## config.mk

```make
export PLATFORM = asap7
export DESIGN_NAME = tile_config_mem_shadow
export DESIGN_NICKNAME = d
export VERILOG_FILES = /design/src/rtl/tile_config_mem_shadow.sv
export SDC_FILE = /design/constraint.sdc
export NUM_CORES = 1
export LEC_CHECK = 0
export BUFFER_PORTS_ARGS = -buffer_cell BUFx2_ASAP7_75t_R
export CAP_MARGIN = 20
export CORE_MARGIN = 2
export CORE_UTILIZATION = 48
export CORNER = BC
export DETAILED_ROUTE_END_ITERATION = 10
export HOLD_SLACK_MARGIN = 10.0
export PLACE_DENSITY = 0.76
export REMOVE_ABC_BUFFERS = 1
export SLEW_MARGIN = 20
export SYNTH_ARGS = -nofsm -noshare
export SYNTH_HDL_FRONTEND = slang
export SYNTH_SLANG_ARGS = --single-unit
```

## constraint.sdc

```tcl
# times in ps, capacitances in fF
create_clock -name CLK -period 460 [get_ports CLK]
set_input_delay 23 -clock CLK [delete_from_list [all_inputs] [get_ports CLK]]
set_output_delay 23 -clock CLK [all_outputs]
set_load 2 [all_outputs]
```

## src/rtl/tile_config_mem_shadow.sv

```systemverilog
// tile_config_mem_shadow: shadowed per-tile config memory with frame-per-cycle commit and readback
//
// Frames are written into a shadow array. A Commit copies the shadow array into the
// active ConfigBits, one frame per clock, so the fabric never sees a half-written frame.
// Optional feature macro: CONFIG_MEM_PARITY_EN enables per-frame even-parity checking.
//
// Ports:
//   CLK, resetn      config clock, synchronous active-low reset
//   FrameData        frame write data
//   FrameStrobe      per-frame write enables (several may be high at once)
//   FrameParity      even-parity bit for FrameData (parity build only)
//   Commit           request to copy shadow into active
//   ParityClr        clears the sticky parity error (parity build only)
//   RbReq, RbFrame   readback request and frame index
//   Busy             copy in progress
//   CommitDone       one-cycle pulse when the copy completes
//   CommitRej        one-cycle pulse when a commit is refused
//   RbValid, RbData  readback valid pulse and data (data holds until the next request)
//   ParityErr        sticky parity error flag
//   ParityErrFrame   index of the first errored frame
//   ConfigBits(_N)   active configuration and its bitwise inverse
module tile_config_mem_shadow #(
    parameter int MaxFramesPerCol = 20,
    parameter int FrameBitsPerRow = 32,
    parameter int NoConfigBits    = 66
) (
    input  logic                               CLK,
    input  logic                               resetn,
    input  logic [FrameBitsPerRow-1:0]         FrameData,
    input  logic [MaxFramesPerCol-1:0]         FrameStrobe,
    input  logic                               FrameParity,
    input  logic                               Commit,
    input  logic                               ParityClr,
    input  logic                               RbReq,
    input  logic [$clog2(MaxFramesPerCol)-1:0] RbFrame,
    output logic                               Busy,
    output logic                               CommitDone,
    output logic                               CommitRej,
    output logic                               RbValid,
    output logic [FrameBitsPerRow-1:0]         RbData,
    output logic                               ParityErr,
    output logic [$clog2(MaxFramesPerCol)-1:0] ParityErrFrame,
    output logic [NoConfigBits-1:0]            ConfigBits,
    output logic [NoConfigBits-1:0]            ConfigBits_N
);
    localparam int NumFrames = (NoConfigBits + FrameBitsPerRow - 1) / FrameBitsPerRow;
    localparam int IW        = $clog2(MaxFramesPerCol);
    localparam int CW        = NumFrames > 1 ? $clog2(NumFrames) : 1;
    localparam int FlatW     = NumFrames * FrameBitsPerRow;

    typedef enum logic {IDLE, COPY} state_t;

    // Bits of frame f whose config index would be negative are never stored.
    function automatic logic [FrameBitsPerRow-1:0] frame_mask(input int f);
        logic [FrameBitsPerRow-1:0] m;
        m = '0;
        for (int b = 0; b < FrameBitsPerRow; b++)
            m[b] = (f * FrameBitsPerRow + FrameBitsPerRow - 1 - b) < NoConfigBits;
        return m;
    endfunction

    state_t                     state_q, state_d;
    logic [CW-1:0]              cnt_q, cnt_d;
    logic [FrameBitsPerRow-1:0] shadow_q [NumFrames];
    logic [FrameBitsPerRow-1:0] shadow_d [NumFrames];
    logic [FrameBitsPerRow-1:0] active_q [NumFrames];
    logic [FrameBitsPerRow-1:0] active_d [NumFrames];
    logic                       done_q, done_d;
    logic                       rej_q, rej_d;
    logic                       rb_valid_q, rb_valid_d;
    logic [FrameBitsPerRow-1:0] rb_data_q, rb_data_d, rb_sel;
    logic                       perr_q, perr_d;
    logic [IW-1:0]              perr_frame_q, perr_frame_d;
    logic [FlatW-1:0]           flat;
    logic                       unused_ok;

    always_comb begin
        shadow_d   = shadow_q;
        active_d   = active_q;
        state_d    = state_q;
        cnt_d      = cnt_q;
        done_d     = 1'b0;
        rej_d      = 1'b0;
        rb_valid_d = RbReq;
        rb_sel     = '0;
        for (int f = 0; f < NumFrames; f++) begin
            if (FrameStrobe[f]) shadow_d[f] = FrameData & frame_mask(f);
            if (RbFrame == IW'(f)) rb_sel = shadow_q[f];
        end
        // Readback and copy both sample shadow_q, i.e. the value before this edge's write.
        rb_data_d = RbReq ? rb_sel : rb_data_q;
        if (state_q == IDLE) begin
            if (Commit) begin
                if (perr_q) begin
                    rej_d = 1'b1;
                end else begin
                    state_d = COPY;
                    cnt_d   = '0;
                end
            end
        end else begin
            for (int f = 0; f < NumFrames; f++)
                if (cnt_q == CW'(f)) active_d[f] = shadow_q[f];
            cnt_d = cnt_q + 1'b1;
            if (cnt_q == CW'(NumFrames - 1)) begin
                state_d = IDLE;
                done_d  = 1'b1;
            end
        end
    end

`ifdef CONFIG_MEM_PARITY_EN
    logic          par_hit, par_strobe;
    logic [IW-1:0] par_lo;

    always_comb begin
        par_strobe = 1'b0;
        par_lo     = '0;
        // Descending scan leaves the lowest strobed frame in par_lo.
        for (int f = NumFrames - 1; f >= 0; f--)
            if (FrameStrobe[f]) begin
                par_strobe = 1'b1;
                par_lo     = IW'(f);
            end
        par_hit      = par_strobe && (^{FrameData, FrameParity});
        perr_d       = par_hit | (perr_q & ~ParityClr);
        perr_frame_d = (par_hit && !perr_q) ? par_lo :
                       (ParityClr && !par_hit) ? '0 : perr_frame_q;
    end
`else
    always_comb begin
        perr_d       = 1'b0;
        perr_frame_d = '0;
    end
`endif

    always_ff @(posedge CLK) begin
        if (!resetn) begin
            state_q      <= IDLE;
            cnt_q        <= '0;
            shadow_q     <= '{default: '0};
            active_q     <= '{default: '0};
            done_q       <= 1'b0;
            rej_q        <= 1'b0;
            rb_valid_q   <= 1'b0;
            rb_data_q    <= '0;
            perr_q       <= 1'b0;
            perr_frame_q <= '0;
        end else begin
            state_q      <= state_d;
            cnt_q        <= cnt_d;
            shadow_q     <= shadow_d;
            active_q     <= active_d;
            done_q       <= done_d;
            rej_q        <= rej_d;
            rb_valid_q   <= rb_valid_d;
            rb_data_q    <= rb_data_d;
            perr_q       <= perr_d;
            perr_frame_q <= perr_frame_d;
        end
    end

    // Frame 0 occupies the top of the flattened vector; padding bits sit at the bottom.
    always_comb begin
        flat = '0;
        for (int f = 0; f < NumFrames; f++)
            flat[(NumFrames - 1 - f) * FrameBitsPerRow +: FrameBitsPerRow] = active_q[f];
    end

    assign ConfigBits     = flat[FlatW-1 -: NoConfigBits];
    assign ConfigBits_N   = ~ConfigBits;
    assign Busy           = state_q == COPY;
    assign CommitDone     = done_q;
    assign CommitRej      = rej_q;
    assign RbValid        = rb_valid_q;
    assign RbData         = rb_data_q;
    assign ParityErr      = perr_q;
    assign ParityErrFrame = perr_frame_q;
    assign unused_ok      = ^{FrameStrobe, flat, FrameParity, ParityClr};
endmodule

```

==> impl_metrics.ini, run 1 <==
[status]
status = finished, final reports clean

[worst_setup_path]
r2r-start = cnt_q[1]$_SDFFE_PN0P_
startpoint_type = flop
critical_path.top_delay_family = simple AND/OR/NAND/NOR gates
max_stage_delay_ps = 83
worstSetupEndpointType = flop
arrival_ps = 297
cp_max_fo = 64
path_cells = INVx1 > OR3x2 > NAND2x1 > OA211x2
critical_path_class = flop to flop
critical_path_required_ps = 511
crit_buf_inv = 1
cp_slowest_cell = OR3x2
cp-startpoint = cnt_q[1]$_SDFFE_PN0P_

[synth]
synthTopCellsByArea = DFFHQNx1 (49%), OA211x2 (19%), NAND2x1 (12%)
synth_area_leader_cell = DFFHQNx1
synth.ff_latch_count = 169
yosysTopAreaCellShare = 0.488
synth_seq_area_share = 0.488
yosys_warnings = 1
avgSynthCellArea_um2 = 0.128
yosysUniqueCellTypes = 22
post_synth_inst_count = 790
synth_area_um2 = 101

[grt]
grt_usage = 0.0828
grt-ovfl-total = 0
grt_max_degree = 93
grt_pass1_vias = 7097
grt_pass1_wl_um = 3680

[final_layout]
drive_above_1_share = 0.477
syn2layout_area_growth_pct = 26.8
stdcell_count = 1158
fin_util = 0.621
num-nets-final = 1103
n_antenna_cell = 0
fillers = 1044
final_cell_mix = BUFx2 (288), INVx1 (205), DFFHQNx1 (169)
final_common_cell = BUFx2

[place]
hpwlAfterDp_um = 1560
dpl.cell_count = 1050
gp_congestion = 0.535
port_buffers = 210

[sta]
period_minus_slack_ps = 246
drv_slew = 0
fmax_mhz = 4070
rsz0062_at_grt = false
fin_crit_sh = 0.534
clock-skew-final_ps = 4.28
finalSetupTns_ps = 0
whs_ps = 17.8
maxSlewHeadroom = 0.230
final-hold-violation-count = 0
worstMarginPinSlew_ps = 246
finalSetupViolCount = 0

[power]
pwr-share-seq = 0.419
pwr-share-comb = 0.146
power.leakage_uw = 0.0805
swShare = 0.242
p_clk_frac = 0.435
p_int_uw = 1110
power.switching_uw = 356
ir_drop_mv = 4.60
power_uw = 1470
power_density_nw_per_um2 = 11500

[drt]
routed_wl_um = 2390
final_antenna_net_count = 0
vias = 7730
drtIter0Drc = 191
wl_per_cell_um = 2.07
drc = 0
routed_via_density = 6.68
drt_pass1_iterations = 4

[floorplanning]
initial_core_util = 0.490
core-area_um2 = 206
ioPinCount = 237
num_rows = 53
fp.dieH_um = 18.5
die_area_um2 = 343
die_x_um = 18.5

[clock_tree]
cts_buffers = 17
clkSlewWorstSetupHoldPaths_ps = 14
max-clock-path-buffers = 2
clk_latency_ps = 62
tritoncts = built
cts_max_level = 4
cts_sinks = 169
cts-root-buf = BUFx4

[worst_hold_path]
min_from = FrameStrobe[2]
holdCritPathClass = input port to flop

[flow_run]
cap_violations = 0
layer usage:
metal / global-route usage / routed length [um] / vias up / share of wire
M7: 0 / 0 / - / 0
M6: 0 / 0 / 0 / 0
M5: 0.0298 / 129 / 2 / 0.054
M4: 0.0380 / 276 / 149 / 0.12
M3: 0.170 / 1160 / 528 / 0.48
M2: 0.166 / 829 / 4010 / 0.35
M1: - / - / 3041 / -
cell usage after synthesis:
| cell type | instances |
|---|---|
| INVx1 | 205 |
| INVx3 | 1 |
| DFFHQNx1 | 169 |
| OR3x4 | 1 |
| AO21x1 | 1 |
| BUFx2 | 51 |
| OR4x1 | 2 |
| TIELOx1 | 1 |
| NOR2x2 | 2 |
| OA21x2 | 5 |
| OAI21x1 | 1 |
| NOR2x1 | 1 |
| BUFx3 | 10 |
| AND2x2 | 3 |
| OA211x2 | 163 |
| BUFx6f | 4 |
| NAND2x1 | 133 |
| OR4x2 | 1 |
| OR3x1 | 1 |
| AND3x1 | 3 |
| AO221x1 | 29 |
| AO221x2 | 3 |
cell families (layout without fill, tap and decap cells):
group                  count (synthesis)  in the layout  synth area share
buffers and inverters                271            527             0.141
DFF                                  169            169             0.488
AOI/OAI and AO/OA                    202            202             0.242
other                                  1              7          0.000433
and+or+nand+nor                      147            147             0.129
worst paths after layout:
path / end / slack (ps) / depth (start not counted)
setup / recovery: ConfigBits[14]$_SDFFE_PN0P_ / 214 / 4
hold / removal: shadow_q[30]$_SDFFE_PN0P_ / 18 / 5
setup reg to reg: ConfigBits[14]$_SDFFE_PN0P_ / 214 / 4
hold reg to reg: ConfigBits[5]$_SDFFE_PN0P_ / 50 / 2
cell type report:
cell class	count	area, um^2	share of cell area
tap	106	3.09	0.0241
tie	7	0.306	0.00239
multi-input combinational	349	37.5	0.293
clock inverter	5	1.15	0.00899
sequential	169	49.3	0.385
timing repair buffer	290	21.3	0.166
inverter	206	9.04	0.0706
clock buffer	26	6.42	0.0501
worst register-to-register path: cells and delay by family (launching register included):
family | cells | stage delay, ps
simple gates | 2 | 152
flops | 1 | 47
compound gates | 1 | 24
buf+inv | 1 | 12
state kept, by name, summed over array words and instances, names as in the netlist:
name	cells
Busy	1
shadow_q	66
CommitDone	1
RbValid	1
cnt_q	2
RbData	32
ConfigBits	66
power by group through the flow:
stage,logic (uW),clock network [uW],registers (uW)
5_1_grt,225,660,617
3_5_place_dp,200,0,632
4_1_cts,215,642,616
2_1_floorplan,118,0,638
3_3_place_gp,199,0,632
6_report,214,639,616
timing repair:
item / 4_1_cts / 5_1_grt
hold buffers: 77 / 0
setup buffers: 0 / 0
endpoints found under the hold margin: 71 / 0
resized for setup: 0 / 0
through the flow:
step / area [um^2] / worst slack [ps]
floorplan: 96.1 / 183
global placement: 115 / 206
detailed placement: 115 / 205
CTS: 128 / 215
global route: 128 / 204
finish: 128 / 214
No activity file was read; power rests on OpenSTA's default activity.
==> run 2, diff against run 1 <==
- clock period: 460 -> 250 ps (I/O delays scaled with it)
==> impl_metrics.ini, run 2 (synthesized netlist as in run 1, its figures left out) <==
[sta]
worstMarginPinSlew_ps = 110
period_minus_slack_ps = 190
final-hold-violation-count = 0
fmax_mhz = 5270
finalSetupViolCount = 0
rsz0062_at_grt = false
drv_slew = 0
maxSlewHeadroom = 0.655
fin_crit_sh = 0.759
whs_ps = 11.2
clock-skew-final_ps = 4.06

[flow_run]
cap_violations = 0

[final_layout]
drive_above_1_share = 0.500
n_antenna_cell = 0
final_common_cell = BUFx2
final_cell_mix = BUFx2 (326), INVx1 (205), DFFHQNx1 (169)
finish.instance_area_um2 = 131
syn2layout_area_growth_pct = 29.2
fin_util = 0.633
num-nets-final = 1152

[worst_setup_path]
max_stage_delay_ps = 53
cp_slowest_cell = DFFHQNx1
startpoint_type = flop
path_cells = INVx3 > AND3x2 > BUFx3 > NAND2x1 > OA211x2
worstSetupEndpointType = flop
cp_max_fo = 19
critical_path_class = flop to flop
critical_path_required_ps = 309
critical_path.top_delay_family = flip-flops
arrival_ps = 249
crit_buf_inv = 2

[floorplanning]
die_x_um = 18.5
num_rows = 53
core-area_um2 = 206
initial_core_util = 0.490
die_area_um2 = 343
ioPinCount = 237
fp.dieH_um = 18.5

[grt]
grt_usage = 0.0853
grt_pass1_wl_um = 3820
grt_pass1_vias = 7326
grt-ovfl-total = 0
grt_max_degree = 65

[clock_tree]
clkSlewWorstSetupHoldPaths_ps = 14
cts_resized = 0
cts_max_level = 4
cts_hold_buffers = 111
tritoncts = built
cts_buffers = 17
max-clock-path-buffers = 2
cts-root-buf = BUFx4
clk_latency_ps = 62
cts_setup_buffers = 0
cts_sinks = 169

[place]
hpwlAfterDp_um = 1670
gp_congestion = 0.541
port_buffers = 210
placed_area_um2 = 116

[drt]
drtIter0Drc = 273
vias = 7985
routed_via_density = 6.62
wl_per_cell_um = 2.03
drt_pass1_iterations = 6
routed_wl_um = 2450
final_antenna_net_count = 0
drc = 0

[power]
power_density_nw_per_um2 = 19700
power.leakage_uw = 0.0825
ir_drop_mv = 8.54

[worst_hold_path]
holdCritPathClass = input port to flop

[status]
status = finished, final reports clean
## run 2: changes by cell type in the layout (fill, tap and decap cells not counted), sizes merged
cell	change
BUF	+49
CKINVDC	-3
INV	+3
## run 2: final cells by class
class	count	area, um^2
Clock buffer	26	5.48
Clock inverter	5	0.496
Fill cell	1060	75.7
Inverter	206	9.04
Multi-Input combinational cell	349	37.5
Sequential cell	169	49.3
Tap cell	106	3.09
Tie cell	7	0.306
Timing Repair Buffer	339	25.4
## run 2: path summary, 6_finish.rpt
| kind | cells past startpoint | slack, ps | end | from |
|---|---|---|---|---|
| worst min register to register | 2 | 51 | ConfigBits[15]$_SDFFE_PN0P_ | shadow_q[45]$_SDFFE_PN0P_ |
| worst max register to register | 5 | 60 | ConfigBits[45]$_SDFFE_PN0P_ | Busy$_SDFF_PN0_ |
| worst max-delay path | 5 | 60 | ConfigBits[45]$_SDFFE_PN0P_ | Busy$_SDFF_PN0_ |
| worst min-delay path | 6 | 11 | shadow_q[82]$_SDFFE_PN0P_ | FrameData[18] |
## run 2: stage by stage
stage,TNS (ps),worst slack (ps),power (uW),instances
4_1_cts,0,63.0,2580,1205
5_1_grt,0,55.1,2630,1207
3_3_place_gp,0,60.3,1530,1063
6_report,0,60.2,2570,1207
3_5_place_dp,0,57.8,1530,1063
2_1_floorplan,-1557,-27.4,1390,731
## run 2: routing by layer
metal	up-vias	wire length, um	global-route usage
M1	3139	-	-
M2	4138	843	0.177
M3	563	1180	0.172
M4	143	300	0.0399
M5	2	121	0.0275
M6	0	2	0
M7	-	0	0
## run 2: report_power, final
group	internal (uW)	leakage, uW	switching [uW]
clock	629	0.00564	403
sequential	1100	0.0273	36.8
combinational	200	0.0495	201
## run 2: worst register-to-register path, stage by stage, from the launching register on
cell and delay (ps):
DFFHQNx1 53, INVx3 12, AND3x2 40, BUFx3 41, NAND2x1 15, OA211x2 27
==> run 3, diff against run 2 <==
- clock period: 250 -> 180 ps (I/O delays scaled with it)
==> impl_metrics.ini, run 3 (synthesized netlist as in run 1, its figures left out) <==
[status]
status = finished, final reports clean

[place]
dp_slack_ps = 17.1
port_buffers = 210
gp_congestion = 0.550
hpwlAfterDp_um = 1740

[final_layout]
fillers = 1030
n_antenna_cell = 0
final_cell_mix = BUFx2 (360), INVx1 (205), DFFHQNx1 (169)
layout.area.seq_um2 = 49.3
syn2layout_area_growth_pct = 33.1
final_common_cell = BUFx2
multi_input_area_um2 = 37.5
drive_above_1_share = 0.522
num-nets-final = 1201

[grt]
grt.m4_usage = 0.0401
busiest_layer = M3
grt_pass1_wl_um = 3900
grt-ovfl-total = 0
use_m3 = 0.180
grt_usage = 0.0873
grt_pass1_vias = 7678
grt_max_degree = 46
grtUsagem2 = 0.176

[worst_hold_path]
holdCritPathClass = input port to flop

[floorplanning]
die_x_um = 18.5
die_area_um2 = 343
ioPinCount = 237
num_rows = 53
fp.dieH_um = 18.5
initial_core_util = 0.490
core-area_um2 = 206

[sta]
maxSlewHeadroom = 0.788
worstMarginPinSlew_ps = 67.7
setup_ws_ps = 20.1
finalSetupViolCount = 0
fin_crit_sh = 0.888
clock-skew-final_ps = 3.72
period_minus_slack_ps = 160
rsz0062_at_grt = false
drv_slew = 0
finalSetupTns_ps = 0
fmax_mhz = 6250
final-hold-violation-count = 0

[power]
ir_drop_mv = 9.25
power.switching_uw = 926
p_int_uw = 2640
power.leakage_uw = 0.0856
p_clk_frac = 0.394
pwr-share-seq = 0.442
swShare = 0.260
power_density_nw_per_um2 = 26500
pwr-share-comb = 0.164

[drt]
wl_per_cell_um = 1.97
routed_via_density = 6.54
drt_pass1_iterations = 4
route.m4.wl_um = 302
m2_length_um = 851
vias = 8218
dr_wl_m3_um = 1200
drc = 0
drtIter0Drc = 278
final_antenna_net_count = 0
routed_wl_um = 2480

[worst_setup_path]
critical_path_required_ps = 233
crit_buf_inv = 2
critical_path_class = flop to flop
cp_slowest_cell = DFFHQNx1
cp_max_fo = 22
max_stage_delay_ps = 47
arrival_ps = 213
critical_path.top_delay_family = flip-flops
path_cells = INVx1 > OR3x2 > BUFx6f > NAND2x1 > OA211x2
worstSetupEndpointType = flop
startpoint_type = flop

[clock_tree]
cts_max_level = 4
cts_buffers = 17
max-clock-path-buffers = 2
cts_sinks = 169
clk_latency_ps = 62
cts-root-buf = BUFx4
clkSlewWorstSetupHoldPaths_ps = 13
cts_hold_buffers = 149
cts_setup_buffers = 0
tritoncts = built
cts_resized = 0

[flow_run]
cap_violations = 0
## run 3: cell types whose count changed in the layout (fill, tap and decap cells not counted), sizes merged
cell / delta
BUF: +46
INV: +4
## run 3: through the flow
step / std cells / instance area (um^2) / hold WS [ps] / power (uW) / util
2_1_floorplan: 731 / 96.1 / 8.46 / 1930 / -
3_3_place_gp: 1076 / 118 / 32.4 / 2130 / 0.571
3_5_place_dp: 1076 / 118 / 32.5 / 2130 / 0.571
4_1_cts: 1257 / 134 / 11.2 / 3570 / 0.652
5_1_grt: 1257 / 134 / 11.6 / 3650 / 0.652
6_report: 1257 / 134 / 14.2 / 3560 / 0.652
## run 3: routing by layer
layer / up-vias / part of all wire
M4: 140 / 0.12
M7: - / 0
M1: 3238 / -
M6: 0 / 0
M3: 520 / 0.48
M5: 0 / 0.051
M2: 4320 / 0.34
## run 3: area by class of cell
cell class,instances,area share
clock buffers,23,0.0371
clock inverters,9,0.00651
inverters,206,0.0672
multi-input cells,349,0.279
flip-flops and latches,169,0.366
well taps,106,0.0230
tie cells,7,0.00228
repair buffers,388,0.218
## run 3: power by group through the flow
| stage | registers [uW] | logic, uW | clock network, uW |
|---|---|---|---|
| final | 1570 | 586 | 1400 |
| after global routing | 1580 | 616 | 1450 |
| after CTS | 1570 | 588 | 1410 |
| after detailed placement | 1620 | 515 | 0 |
| after global placement | 1610 | 512 | 0 |
| after floorplan | 1630 | 302 | 0 |
## run 3: worst paths after layout
check / startpoint / end / slack [ps] / cells past startpoint
worst max register to register: cnt_q[1]$_SDFFE_PN0P_ / ConfigBits[14]$_SDFFE_PN0P_ / 20 / 5
worst max-delay path: cnt_q[1]$_SDFFE_PN0P_ / ConfigBits[14]$_SDFFE_PN0P_ / 20 / 5
worst min-delay path: FrameStrobe[2] / shadow_q[30]$_SDFFE_PN0P_ / 14 / 6
worst min register to register: shadow_q[58]$_SDFFE_PN0P_ / ConfigBits[28]$_SDFFE_PN0P_ / 50 / 2
## run 3: tightest hold or removal path, delay by kind of cell
family / cells / cell delay (ps)
buf+inv: 5 / 55
compound gates: 1 / 23
